[src/rtl/fetch_sequencer.sv]
// fetch_sequencer: owns the program counter and sequences the instruction
// fetch datapath between a synchronous 256x16 instruction memory and decode.
//
// Ports:
//   clk              clock, all state changes on posedge
//   reset            synchronous, active-high
//   start            pulse, begins fetching from pc when idle
//   redirect_valid   load redirect_target into pc, flush any in-flight fetch
//   redirect_target  new fetch address
//   mem_addr         instruction memory address (combinational, equals pc)
//   mem_rdata        memory read data, valid the cycle after mem_addr is sampled
//   instr_valid      instr_data/instr_pc hold a fetched instruction
//   instr_ready      decode accepts the instruction when high with instr_valid
//   instr_data       fetched instruction word (registered)
//   instr_pc         address instr_data came from (registered)
//   pc               current fetch address
//   busy             state decode: fetch in progress
//   halted           state decode: stopped on a halt opcode
//
// Optional feature: define FETCH_HALT_DETECT_EN to stop fetching after a
// delivered word whose opcode field [15:12] is 4'hF. Without it, halted is 0.

module fetch_sequencer (
    input  logic        clk,
    input  logic        reset,
    input  logic        start,
    input  logic        redirect_valid,
    input  logic [7:0]  redirect_target,
    output logic [7:0]  mem_addr,
    input  logic [15:0] mem_rdata,
    output logic        instr_valid,
    input  logic        instr_ready,
    output logic [15:0] instr_data,
    output logic [7:0]  instr_pc,
    output logic [7:0]  pc,
    output logic        busy,
    output logic        halted
);

    localparam int unsigned ADDR_W  = 8;
    localparam int unsigned INSTR_W = 16;

    typedef enum logic [2:0] {
        IDLE = 3'd0,
        REQ  = 3'd1,
        RESP = 3'd2,
        HOLD = 3'd3,
        HALT = 3'd4
    } state_t;

    state_t               state;
    state_t               state_next;
    logic [ADDR_W-1:0]    pc_next;
    logic [ADDR_W-1:0]    instr_pc_next;
    logic [INSTR_W-1:0]   instr_data_next;
    logic                 instr_valid_next;
    logic                 halt_pending;
    logic                 halt_pending_next;
    logic                 halt_word_c;

    // Halt opcode detection on the word returning from memory.
`ifdef FETCH_HALT_DETECT_EN
    assign halt_word_c = (mem_rdata[15:12] == 4'hF);
    assign halted      = (state == HALT);
`else
    assign halt_word_c = 1'b0;
    assign halted      = 1'b0;
`endif

    assign mem_addr = pc;
    assign busy     = (state == REQ) || (state == RESP) || (state == HOLD);

    // State and datapath registers.
    always_ff @(posedge clk) begin
        if (reset) begin
            state        <= IDLE;
            pc           <= '0;
            instr_valid  <= 1'b0;
            instr_data   <= '0;
            instr_pc     <= '0;
            halt_pending <= 1'b0;
        end else begin
            state        <= state_next;
            pc           <= pc_next;
            instr_valid  <= instr_valid_next;
            instr_data   <= instr_data_next;
            instr_pc     <= instr_pc_next;
            halt_pending <= halt_pending_next;
        end
    end

    // Next-state and datapath update; redirect overrides the normal flow.
    always_comb begin
        state_next        = state;
        pc_next           = pc;
        instr_valid_next  = instr_valid;
        instr_data_next   = instr_data;
        instr_pc_next     = instr_pc;
        halt_pending_next = halt_pending;

        case (state)
            IDLE: begin
                if (start) begin
                    state_next = REQ;
                end
            end
            REQ: begin
                state_next = RESP;
            end
            RESP: begin
                instr_data_next   = mem_rdata;
                instr_pc_next     = pc;
                instr_valid_next  = 1'b1;
                pc_next           = pc + ADDR_W'(1);
                halt_pending_next = halt_word_c;
                state_next        = HOLD;
            end
            HOLD: begin
                if (instr_ready) begin
                    instr_valid_next = 1'b0;
                    state_next       = halt_pending ? HALT : REQ;
                end
            end
            HALT: begin
                state_next = HALT;
            end
            default: begin
                state_next = IDLE;
            end
        endcase

        // In IDLE a redirect only sets the start address; elsewhere it
        // flushes the in-flight word and restarts fetching at the target.
        if (redirect_valid) begin
            pc_next = redirect_target;
            if (state != IDLE) begin
                state_next        = REQ;
                instr_valid_next  = 1'b0;
                instr_data_next   = instr_data;
                instr_pc_next     = instr_pc;
                halt_pending_next = 1'b0;
            end
        end
    end

endmodule

[config.mk]
export PLATFORM = ihp-sg13g2
export DESIGN_NAME = fetch_sequencer
export DESIGN_NICKNAME = d
export VERILOG_FILES = /design/src/rtl/fetch_sequencer.sv
export SDC_FILE = /design/constraint.sdc
export NUM_CORES = 1
export LEC_CHECK = 0
export BUFFER_PORTS_ARGS = -buffer_cell sg13g2_buf_4
export CAP_MARGIN = 5
export CORE_ASPECT_RATIO = 0.5
export CORE_UTILIZATION = 38
export DETAILED_ROUTE_END_ITERATION = 8
export GPL_TIMING_DRIVEN = 0
export HOLD_SLACK_MARGIN = 0.02
export PLACE_DENSITY = 0.61
export SLEW_MARGIN = 5
export SYNTH_ARGS = -nofsm -noshare
export SYNTH_HDL_FRONTEND = slang
export SYNTH_SLANG_ARGS = --single-unit
export TNS_END_PERCENT = 10
[constraint.sdc]
create_clock -name clk -period 1.5 [get_ports clk]
set_input_delay 0.225 -clock clk [delete_from_list [all_inputs] [get_ports clk]]
set_output_delay 0.225 -clock clk [all_outputs]
set_load 0.005 [all_outputs]
==> metrics, run 1 <==
status finished clean; Placer Congestion roughly 0.50; vias post-DR 1,649; register area 0.001813 mm^2; R2R setup slack about 0.15 ns; Longest Clk Path Bufs 2; Worst Path Max Fanout 8; Final Hold Viols 0; Die ar. about 0.017 mm^2; DRT Wirelength 7.309 mm; Placed Cells around 320; Buf+Inv Stages, Crit Path 5; num tapcells 0; RSZ-0062 raised after global routing no; # IOs slightly above 70; Metal4 routed WL around 7 um; max-fanout violation count 0; nets between 300 and 400; Hold Startpoint mem_rdata[6]; Max stage delay on crit path 0.23 ns; Reg-to-Reg Start state[2]$_SDFF_PP0_; Die Y between 100 and 150 um; first-pass GRT wire length 11.74 mm; total global routing overflow 0; R2R Path End instr_pc[3]$_SDFFE_PP0P_; Leak ~260 nW; worst slew pin tran between 0.2 and 0.3 ns; Worst Hold Class in2reg; power per standard cell area about 410 mW/mm^2; synthesized area per cell 17.40 um^2; Metal2 Wirelength ~4 mm; Area Overhead vs Synth 44.06%; Hold Path End instr_data[6]$_SDFFE_PP0P_; Slew headroom 0.8954; htree depth 3; DR pass1 iterations 4; IO Port Bufs between 60 and 70; CTS tree built; Worst path slowest cell dfrbpq_1; antenna violations before repair 0; Setup CP Type reg2reg; diode count 0; die width between 150 and 200 um; Cell Rows 17; Cells after Synth 200; antenna-violating nets left 0; cells on worst reg2reg path 9; crit-path cells nand2b_2 -> buf_8 -> buf_1 -> nor3_2 -> buf_2 -> buf_8 -> buf_2 -> nand2_2 -> a21oi_2; commonest non-fill, non-tap cell in the layout buf_4; Peak VDD IR around 0.0034 V; Num Clock Sinks 37; crit-path leading delay family buffers and inverters; worst path required time between 1.5 and 2 ns; HPWL Detailed between 5 and 6 mm; worst path arrival time 1.44 ns; DR DRC count 0; Max Cap Viol 0; First DRT Iteration DRCs between 40 and 50; largest net degree at the start of global routing 9; Post-Layout Cell Count approximately 330; Final WS setup 0.1533 ns; Clock transition at path regs 0.04 ns; area occupied by multi-input gates ~0.0014 mm^2; Synth top area share 0.5209; Filler cells between 400 and 500; post-synthesis sequential area ratio 0.5209; vias in the first global route roughly 1,800; clock latency at the later pin of the worst-skew pair roughly 0.22 ns; Slew Viols, Final 0; Metal3 routed WL 3.211 mm; hold buffer count at CTS 0; pre-CTS WS -0.1482 ns; Initial Util 0.4015; TritonCTS buffer count 9; Clock Skew 0.003204 ns; Cell Area, Synth roughly 0.0035 mm^2; Worst Setup End Kind flop; Yosys reg bits 37; synth warn 1; Final period util 0.8978; startpoint types flop; Synth cell types 28; hold_ws about 0.16 ns; proportion of layout cells with a drive suffix above 1 0.3904; Final Critical Period 1.347 ns; area leader, netlist dfrbpq_1; Hold Path Stages 3; commonest non-fill, non-tap cells in the layout buf_4 (80), dfrbpq_1 (37), tiehi (37); Final setup viols 0; Tot GR Track Use 0.06059; synth top area cells dfrbpq_1 (52%), a21oi_2 (7.9%), nand2_1 (6.5%), nand2_2 (5.9%), a21oi_1 (3.9%); max frequency 742.6 MHz; Root Buffer buf_4; total core area 0.008667 mm^2; drt wl/cell ~22 um; Via-to-Cell Ratio around 5.0
==> logic make-up after synthesis <==
| group | after synthesis | share of synthesized area |
|---|---|---|
| and+or+nand+nor | 80 | 0.2080 |
| AOI/OAI and AO/OA | 45 | 0.1486 |
| DFF | 37 | 0.5209 |
| buffers and inverters | 27 | 0.07873 |
| xor gates and xnor gates | 7 | 0.02920 |
| muxes | 2 | 0.01043 |
| other | 2 | 0.004171 |
==> final cells by class <==
class | count | share of cell area
Sequential cell | 37 | 0.3616
Buffer | 21 | 0.04814
Inverter | 6 | 0.006515
Clock buffer | 9 | 0.02606
Tie cell | 38 | 0.05501
Timing Repair Buffer | 85 | 0.2244
Multi-Input combinational cell | 134 | 0.2751
Clock inverter | 3 | 0.003257
==> power breakdown <==
part           switching [mW]  internal [mW]
combinational          0.0861          0.111
clock                   0.230          0.226
sequential             0.0233           1.36
==> how the worst max path moves through the flow <==
stage	from	to	slack, ns	depth (start not counted)
5_1_grt	state[2]$_SDFF_PP0_	instr_data[4]$_SDFFE_PP0P_	0.04	9
6_report	state[2]$_SDFF_PP0_	instr_pc[3]$_SDFFE_PP0P_	0.15	9
4_1_cts	state[2]$_SDFF_PP0_	instr_pc[2]$_SDFFE_PP0P_	0.05	9
3_5_place_dp	state[2]$_SDFF_PP0_	instr_pc[2]$_SDFFE_PP0P_	-0.15	8
2_1_floorplan	state[2]$_SDFF_PP0_	instr_pc[3]$_SDFFE_PP0P_	0.49	6
3_3_place_gp	state[2]$_SDFF_PP0_	instr_pc[5]$_SDFFE_PP0P_	0.30	6
==> state kept, by name, summed over array words and instances, names as in the netlist <==
register,count
mem_addr,8
instr_valid,1
state,3
halt_pending,1
instr_pc,8
instr_data,16
==> worst min-delay path, stage by stage <==
cell and delay (ns):
buf_4 0.06, nand2_1 0.03, a21oi_1 0.04
==> timing repair <==
action / 4_1_cts / 5_1_grt
setup buffers: 4 / 0
pin swaps: 1 / 0
setup endpoints to repair: 16 / 16
gates resized for setup: 0 / 2
==> synthesized netlist by cell type <==
cell type      count
dfrbpq_1          37
nand2_1           31
a21oi_2           19
nand2_2           19
a21oi_1           15
buf_1             13
o21ai_1           10
nor2_1             8
xnor2_1            7
inv_1              6
nand3_1            6
nor3_1             6
buf_8              4
nor4_1             3
buf_4              2
mux2_1             2
a221oi_1           1
and4_1             1
buf_2              1
dlygate4sd2_1      1
nand2b_2           1
nand4_1            1
nor2b_1            1
nor3_2             1
or3_1              1
or3_2              1
tiehi              1
tielo              1
==> metal layers <==
metal,track usage,part of all wire
Metal5,0,0
Metal4,0,0.00096
Metal3,0.09910,0.44
Metal2,0.1484,0.56
==> per-stage QoR <==
stage	power (mW)	setup TNS, ns	utilization	cell area [um^2]
after global placement	1.591	0	0.5472	4743
after CTS	2.066	0	0.5780	5010
after floorplan	1.482	0	-	3741
after detailed placement	1.600	-2.186	0.5573	4830
final	2.041	0	0.5784	5013
after global routing	2.126	0	0.5784	5013
(Power assumes the default switching activity.)
==> inputs of run 2 (changes only) <==
Settings changed: CORE_ASPECT_RATIO 0.5 to 1.4, PLACE_DENSITY 0.61 to not set.
==> metrics, run 2 (same netlist as run 1, synthesis figures left out) <==
crit-path cells nand2b_2 -> buf_8 -> buf_1 -> nor3_2 -> buf_1 -> buf_8 -> buf_2 -> nand2_2 -> a21oi_2; DR pass1 iterations 5 (+1); total global routing overflow 0 (unchanged); Cell Rows 29 (+12); Num Clock Sinks 37 (unchanged); clock latency at the later pin of the worst-skew pair 0.23 ns (about the same); CTS tree built; nets 361 (unchanged); power per standard cell area 407.5 mW/mm^2 (about the same); Slew headroom 0.8940 (-0.001422); commonest non-fill, non-tap cells in the layout buf_4 (80), dfrbpq_1 (37), tiehi (37); Int Pwr 1.701 mW (about the same); Post-Layout Cell Count 333 (unchanged); DRT Wirelength 7.355 mm (+0.63%); first-pass GRT wire length 11.87 mm (+1.0%); max frequency 742.7 MHz (about the same); antenna-violating nets left 0 (unchanged); net switching power 340.8 uW (+0.41%); IO Port Bufs 69 (unchanged); Clk pwr share 0.224 (about the same); DR DRC count 0 (unchanged); Placed Cells 317 (unchanged); register area 0.001813 mm^2 (unchanged); Root Buffer buf_4; Leak 266.9 nW (+2.2%); hold buffer count at CTS 0 (unchanged); proportion of layout cells with a drive suffix above 1 0.3874 (-0.003003); Worst Setup End Kind flop; startpoint types flop; Reg with most FFs instr_data; Initial Util 0.3960 (-0.005472); max-fanout violation count 0 (unchanged); total core area 0.008787 mm^2 (+1.4%); Max stage delay on crit path 0.22 ns (about the same); Die ar. 0.01718 mm^2 (-1.8%); Via-to-Cell Ratio 4.892 (-1.2%); htree depth 3 (unchanged); largest net degree at the start of global routing 9 (unchanged); area occupied by multi-input gates 0.001379 mm^2 (unchanged); Final Hold Viols 0 (unchanged); RSZ-0062 raised after global routing no; status finished clean; Clock transition at path regs 0.04 ns (about the same); Final WS setup 0.1535 ns (+0.0002000 ns); First DRT Iteration DRCs 93 (+94%); Setup CP Type reg2reg; Clock Skew 0.005051 ns (+0.001847 ns); worst path arrival time 1.45 ns (about the same); drt wl/cell 22.09 um (+0.63%); num tapcells 0 (unchanged); # IOs 72 (unchanged); Placer Congestion 0.5216 (+4.0%); Filler cells 499 (+4.6%); commonest non-fill, non-tap cell in the layout buf_4; Switching Fraction 0.1669 (+0.0005906); sequential power share 0.679 (about the same); worst slew pin tran 0.2659 ns (+0.003567 ns); Combinational Power Share 0.097 (about the same); vias post-DR 1,629 (-1.2%); Setup TNS 0 ns (unchanged); vias in the first global route 1,803 (+0.95%); Peak VDD IR 0.003193 V (-7.4%); Max Cap Viol 0 (unchanged); Worst path slowest cell dfrbpq_1; Final setup viols 0 (unchanged); TritonCTS buffer count 9 (unchanged); worst path required time 1.60 ns (about the same); antenna violations before repair 0 (unchanged); pre-CTS WS -0.1482 ns (+0.000007000 ns); max FFs per register 16 (unchanged); Die Y 148.2 um (+44%); Worst Path Max Fanout 8 (unchanged); Final period util 0.8976 (about the same); HPWL Detailed 5.941 mm (+1.8%); Final Critical Period 1.346 ns (-0.0002000 ns); R2R setup slack 0.15 ns (about the same); Longest Clk Path Bufs 2 (unchanged); Area Overhead vs Synth 44.00% (about the same); Tot GR Track Use 0.06454 (+0.003950); Worst Hold Class in2reg; die width 115.9 um (-32%); diode count 0 (unchanged); Slew Viols, Final 0 (unchanged)
## run 2: timing repair
action | in CTS | in global routing
gates resized for setup | 0 | 2
setup buffers | 4 | 0
setup endpoints to repair | 16 | 14
gates cloned | 0 | 0
pin swaps | 1 | 0
## run 2: critical path: cells and delay by family, from the launching register on
family                 cells  cell delay (ns)
DFF                        1             0.22
and+or+nand+nor            3             0.35
AOI/OAI and AO/OA          1             0.07
buffers and inverters      5             0.60
## run 2: cell type report
type	count	area share
plain buffers	21	0.04815
clock buffers	9	0.02607
clock inverters	3	0.003259
inverters	6	0.006517
multi-input cells	134	0.2752
flip-flops and latches	37	0.3617
tie cells	38	0.05503
repair buffers	85	0.2241
## run 2: through the flow
step                hold slack (ns)  power [mW]    util  cell area (um^2)
CTS                          0.1460       2.057  0.5699              5008
floorplan                    0.2535       1.482       -              3741
global placement             0.2724       1.592  0.5397              4743
finish                       0.1540       2.042  0.5703              5011
global route                 0.1300       2.118  0.5703              5011
detailed placement           0.2751       1.601  0.5497              4830
## run 2: final timing paths
check | from | end | depth (start not counted)
max | state[2]$_SDFF_PP0_ | instr_pc[2]$_SDFFE_PP0P_ | 9
min reg2reg | halt_pending$_SDFF_PP0_ | halt_pending$_SDFF_PP0_ | 2
max reg2reg | state[2]$_SDFF_PP0_ | instr_pc[2]$_SDFFE_PP0P_ | 9
min | mem_rdata[11] | instr_data[11]$_SDFFE_PP0P_ | 3
## run 2: per-layer routing
metal | global-route usage | part of all wire | wire, um | vias to the layer above
Metal4 | 0 | 0.025 | 185 | 0
Metal1 | - | - | - | 912
Metal2 | 0.1719 | 0.54 | 3963 | 691
Metal5 | 0 | 0 | 0 | -
Metal3 | 0.09693 | 0.44 | 3206 | 26
## run 2: power by group through the flow
stage	registers, mW	clock network [mW]	logic, mW
floorplan	1.40	0	0.0846
global placement	1.40	0	0.190
detailed placement	1.40	0	0.197
CTS	1.39	0.471	0.199
global route	1.39	0.509	0.220
finish	1.39	0.457	0.198
==> inputs of run 3 (changes only) <==
Settings changed: ABC_AREA set to 1.
==> metrics, run 3 <==
HPWL Detailed 5.897 mm (-0.74%); antenna-violating nets left 0 (unchanged); Cells after Synth 202 (+1.0%); pre-CTS WS 0.1482 ns (+0.2964 ns); area leader, netlist dfrbpq_1; Worst Path Max Fanout 8 (unchanged); net switching power 333.9 uW (-2.0%); commonest non-fill, non-tap cells in the layout buf_4 (82), a21oi_1 (37), dfrbpq_1 (37), tiehi (37), inv_1 (35); # IOs 72 (unchanged); IO Port Bufs 70 (+1.4%); Area Overhead vs Synth 46.27%; Design Power 2.040 mW (about the same); max FFs per register 16 (unchanged); Hold Startpoint reset; Metal2 Wirelength 4.158 mm (+4.9%); register area 0.001813 mm^2 (unchanged); Final Critical Period 1.332 ns (-0.01441 ns); Clock transition at path regs 0.04 ns (about the same); Int Pwr 1.706 mW (+0.31%); worst slew pin tran 0.2219 ns (-0.04400 ns); Cell Area, Synth 0.003235 mm^2 (-7.0%); Hold Path End state[2]$_SDFF_PP0_; RSZ-0062 raised after global routing no; Via-to-Cell Ratio 5.000 (+2.2%); diode count 0 (unchanged); Resized cells post-CTS 0 (unchanged); synthesized area per cell 16.02 um^2 (-8.0%); synth top area cells dfrbpq_1 (56%), a21oi_1 (10%), o21ai_1 (6.5%), inv_1 (5.4%), buf_1 (2.9%); Metal3 routed WL 3.006 mm (-6.2%); Peak VDD IR 0.006813 V (+110%); Hold Path Stages 2 (-1); Reg-to-Reg Start state[2]$_SDFF_PP0_; first-pass GRT wire length 11.73 mm (-1.2%); Cell Rows 28 (-3.4%); DRT Wirelength 7.227 mm (-1.7%); Synth top area share 0.5603 (+0.03948); num tapcells 0 (unchanged); Clk pwr share 0.223 (about the same); Final period util 0.8880 (-0.009603); Worst Hold Class in2reg; Post-Place Cell Area 0.004585 mm^2 (-5.1%); Clock Skew 0.005860 ns (+0.0008092 ns); total core area 0.008179 mm^2 (-6.9%); Final WS setup 0.1679 ns (+0.01441 ns); DR DRC count 0 (unchanged); Filler cells 469 (-6.0%); power per standard cell area 431.2 mW/mm^2 (+5.8%); Num Clock Sinks 37 (unchanged); clock latency at the later pin of the worst-skew pair 0.23 ns (about the same); htree depth 3 (unchanged); post-synthesis sequential area ratio 0.5603 (+0.03948); worst path arrival time 1.43 ns (-0.02 ns); cells on worst reg2reg path 8 (-1); sequential power share 0.683 (+0.004); startpoint types flop; Synth cell types 24 (-14%); max frequency 750.7 MHz (+1.1%); TritonCTS buffer count 9 (unchanged); R2R Path End instr_data[2]$_SDFFE_PP0P_; Slew Viols, Final 0 (unchanged); Simple-Gate Fraction of Synth Area 0.1189 (-0.08912); Final Hold Viols 0 (unchanged); drt wl/cell 21.90 um (-0.85%); most used flip-flop cell after synthesis dfrbpq_1; Die ar. 0.01629 mm^2 (-5.2%); commonest cells in the netlist a21oi_1 (37), dfrbpq_1 (37), inv_1 (32); vias in the first global route 1,759 (-2.4%); Post-Layout Cell Count 330 (-0.90%); nets 358 (-0.83%); synth warn 1 (unchanged); Yosys reg bits 37 (unchanged); Setup CP Type reg2reg; Compound-Gate Fraction of Synth Area 0.1929 (+0.04428); Metal4 routed WL 63 um (-66%); CTS tree built; Placer Congestion 0.4908 (-5.9%); Combinational Power Share 0.094 (-0.003); Initial Util 0.3955 (-0.0005164); die width 113.0 um (-2.5%); total global routing overflow 0 (unchanged); xor/xnor share of the synthesized area 0.004487 (-0.02471); antenna violations before repair 0 (unchanged); First DRT Iteration DRCs 70 (-25%); max-fanout violation count 0 (unchanged); Final setup viols 0 (unchanged); Max Cap Viol 0 (unchanged); Worst Setup End Kind flop; Longest Clk Path Bufs 2 (unchanged); proportion of layout cells with a drive suffix above 1 0.2818 (-0.1056); commonest non-fill, non-tap cell in the layout buf_4; mux cell area share after synthesis 0 (-0.01043); Root Buffer buf_4; largest family of logic cells by synthesized area compound AO/OA/AOI/OAI gates; Slew headroom 0.9115 (+0.01755); Reg with most FFs instr_data; area occupied by multi-input gates 0.001023 mm^2 (-26%); hold buffer count at CTS 0 (unchanged); Leak 242.8 nW (-9.0%); vias post-DR 1,650 (+1.3%); largest net degree at the start of global routing 9 (unchanged); R2R setup slack 0.17 ns (about the same); setup repair bufs after CTS 0 (-4); status finished clean; design area 0.004732 mm^2 (-5.6%); Die Y 144.2 um (-2.7%); Tot GR Track Use 0.06647 (+0.001929); DR pass1 iterations 4 (-1); Switching Fraction 0.1637 (-0.003247); worst path required time 1.59 ns (about the same); Placed Cells 318 (+0.32%); Setup TNS 0 ns (unchanged)
-- run 3: metal layers --
layer,up-vias,GRT usage,part of all wire
Metal1,909,-,-
Metal2,727,0.1771,0.58
Metal3,14,0.09620,0.42
Metal4,0,0.0002807,0.0087
Metal5,-,0,0
-- run 3: final cells by class --
type | count | share of cell area
clock buffers | 9 | 0.02761
multi-input cells | 110 | 0.2163
plain buffers | 18 | 0.03911
tie cells | 38 | 0.05828
clock inverters | 3 | 0.003451
inverters | 35 | 0.04218
flip-flops and latches | 37 | 0.3831
repair buffers | 80 | 0.2301
-- run 3: logic make-up after synthesis --
| kind of cell | after synthesis |
|---|---|
| flops | 37 |
| xor+xnor | 1 |
| simple gates | 42 |
| buf+inv | 53 |
| compound gates | 67 |
| other cells | 2 |
-- run 3: how the worst max path moves through the flow --
stage / from / endpoint / slack (ns) / cells past startpoint
global route: state[2]$_SDFF_PP0_ / instr_data[2]$_SDFFE_PP0P_ / 0.04 / 8
detailed placement: redirect_valid / instr_data[2]$_SDFFE_PP0P_ / 0.15 / 9
floorplan: mem_addr[1]$_SDFFE_PP0P_ / mem_addr[6]$_SDFFE_PP0P_ / 0.65 / 6
global placement: mem_addr[1]$_SDFFE_PP0P_ / mem_addr[6]$_SDFFE_PP0P_ / 0.50 / 6
CTS: state[2]$_SDFF_PP0_ / instr_data[2]$_SDFFE_PP0P_ / 0.17 / 8
finish: state[2]$_SDFF_PP0_ / instr_data[2]$_SDFFE_PP0P_ / 0.17 / 8
-- run 3: critical path, cell delays in order (launching register included) --
cell and delay (ns):
dfrbpq_1 0.23, nor3_2 0.16, nand2_2 0.09, buf_4 0.10, buf_1 0.18, buf_8 0.13, buf_1 0.15, o21ai_1 0.12
a21oi_1 0.06
-- run 3: power groups by stage --
stage	Sequential, mW	Clock (mW)	Combinational, mW
2_1_floorplan	1.41	0	0.0748
3_3_place_gp	1.41	0	0.186
3_5_place_dp	1.41	0	0.192
4_1_cts	1.39	0.472	0.193
5_1_grt	1.40	0.516	0.213
6_report	1.39	0.455	0.192
-- run 3: through the flow --
step                      utilization  hold slack (ns)
final                          0.5785           0.1568
after CTS                      0.5785           0.1513
after floorplan                     -           0.2597
after global placement         0.5517           0.2776
after global routing           0.5785           0.1414
after detailed placement       0.5606           0.2810
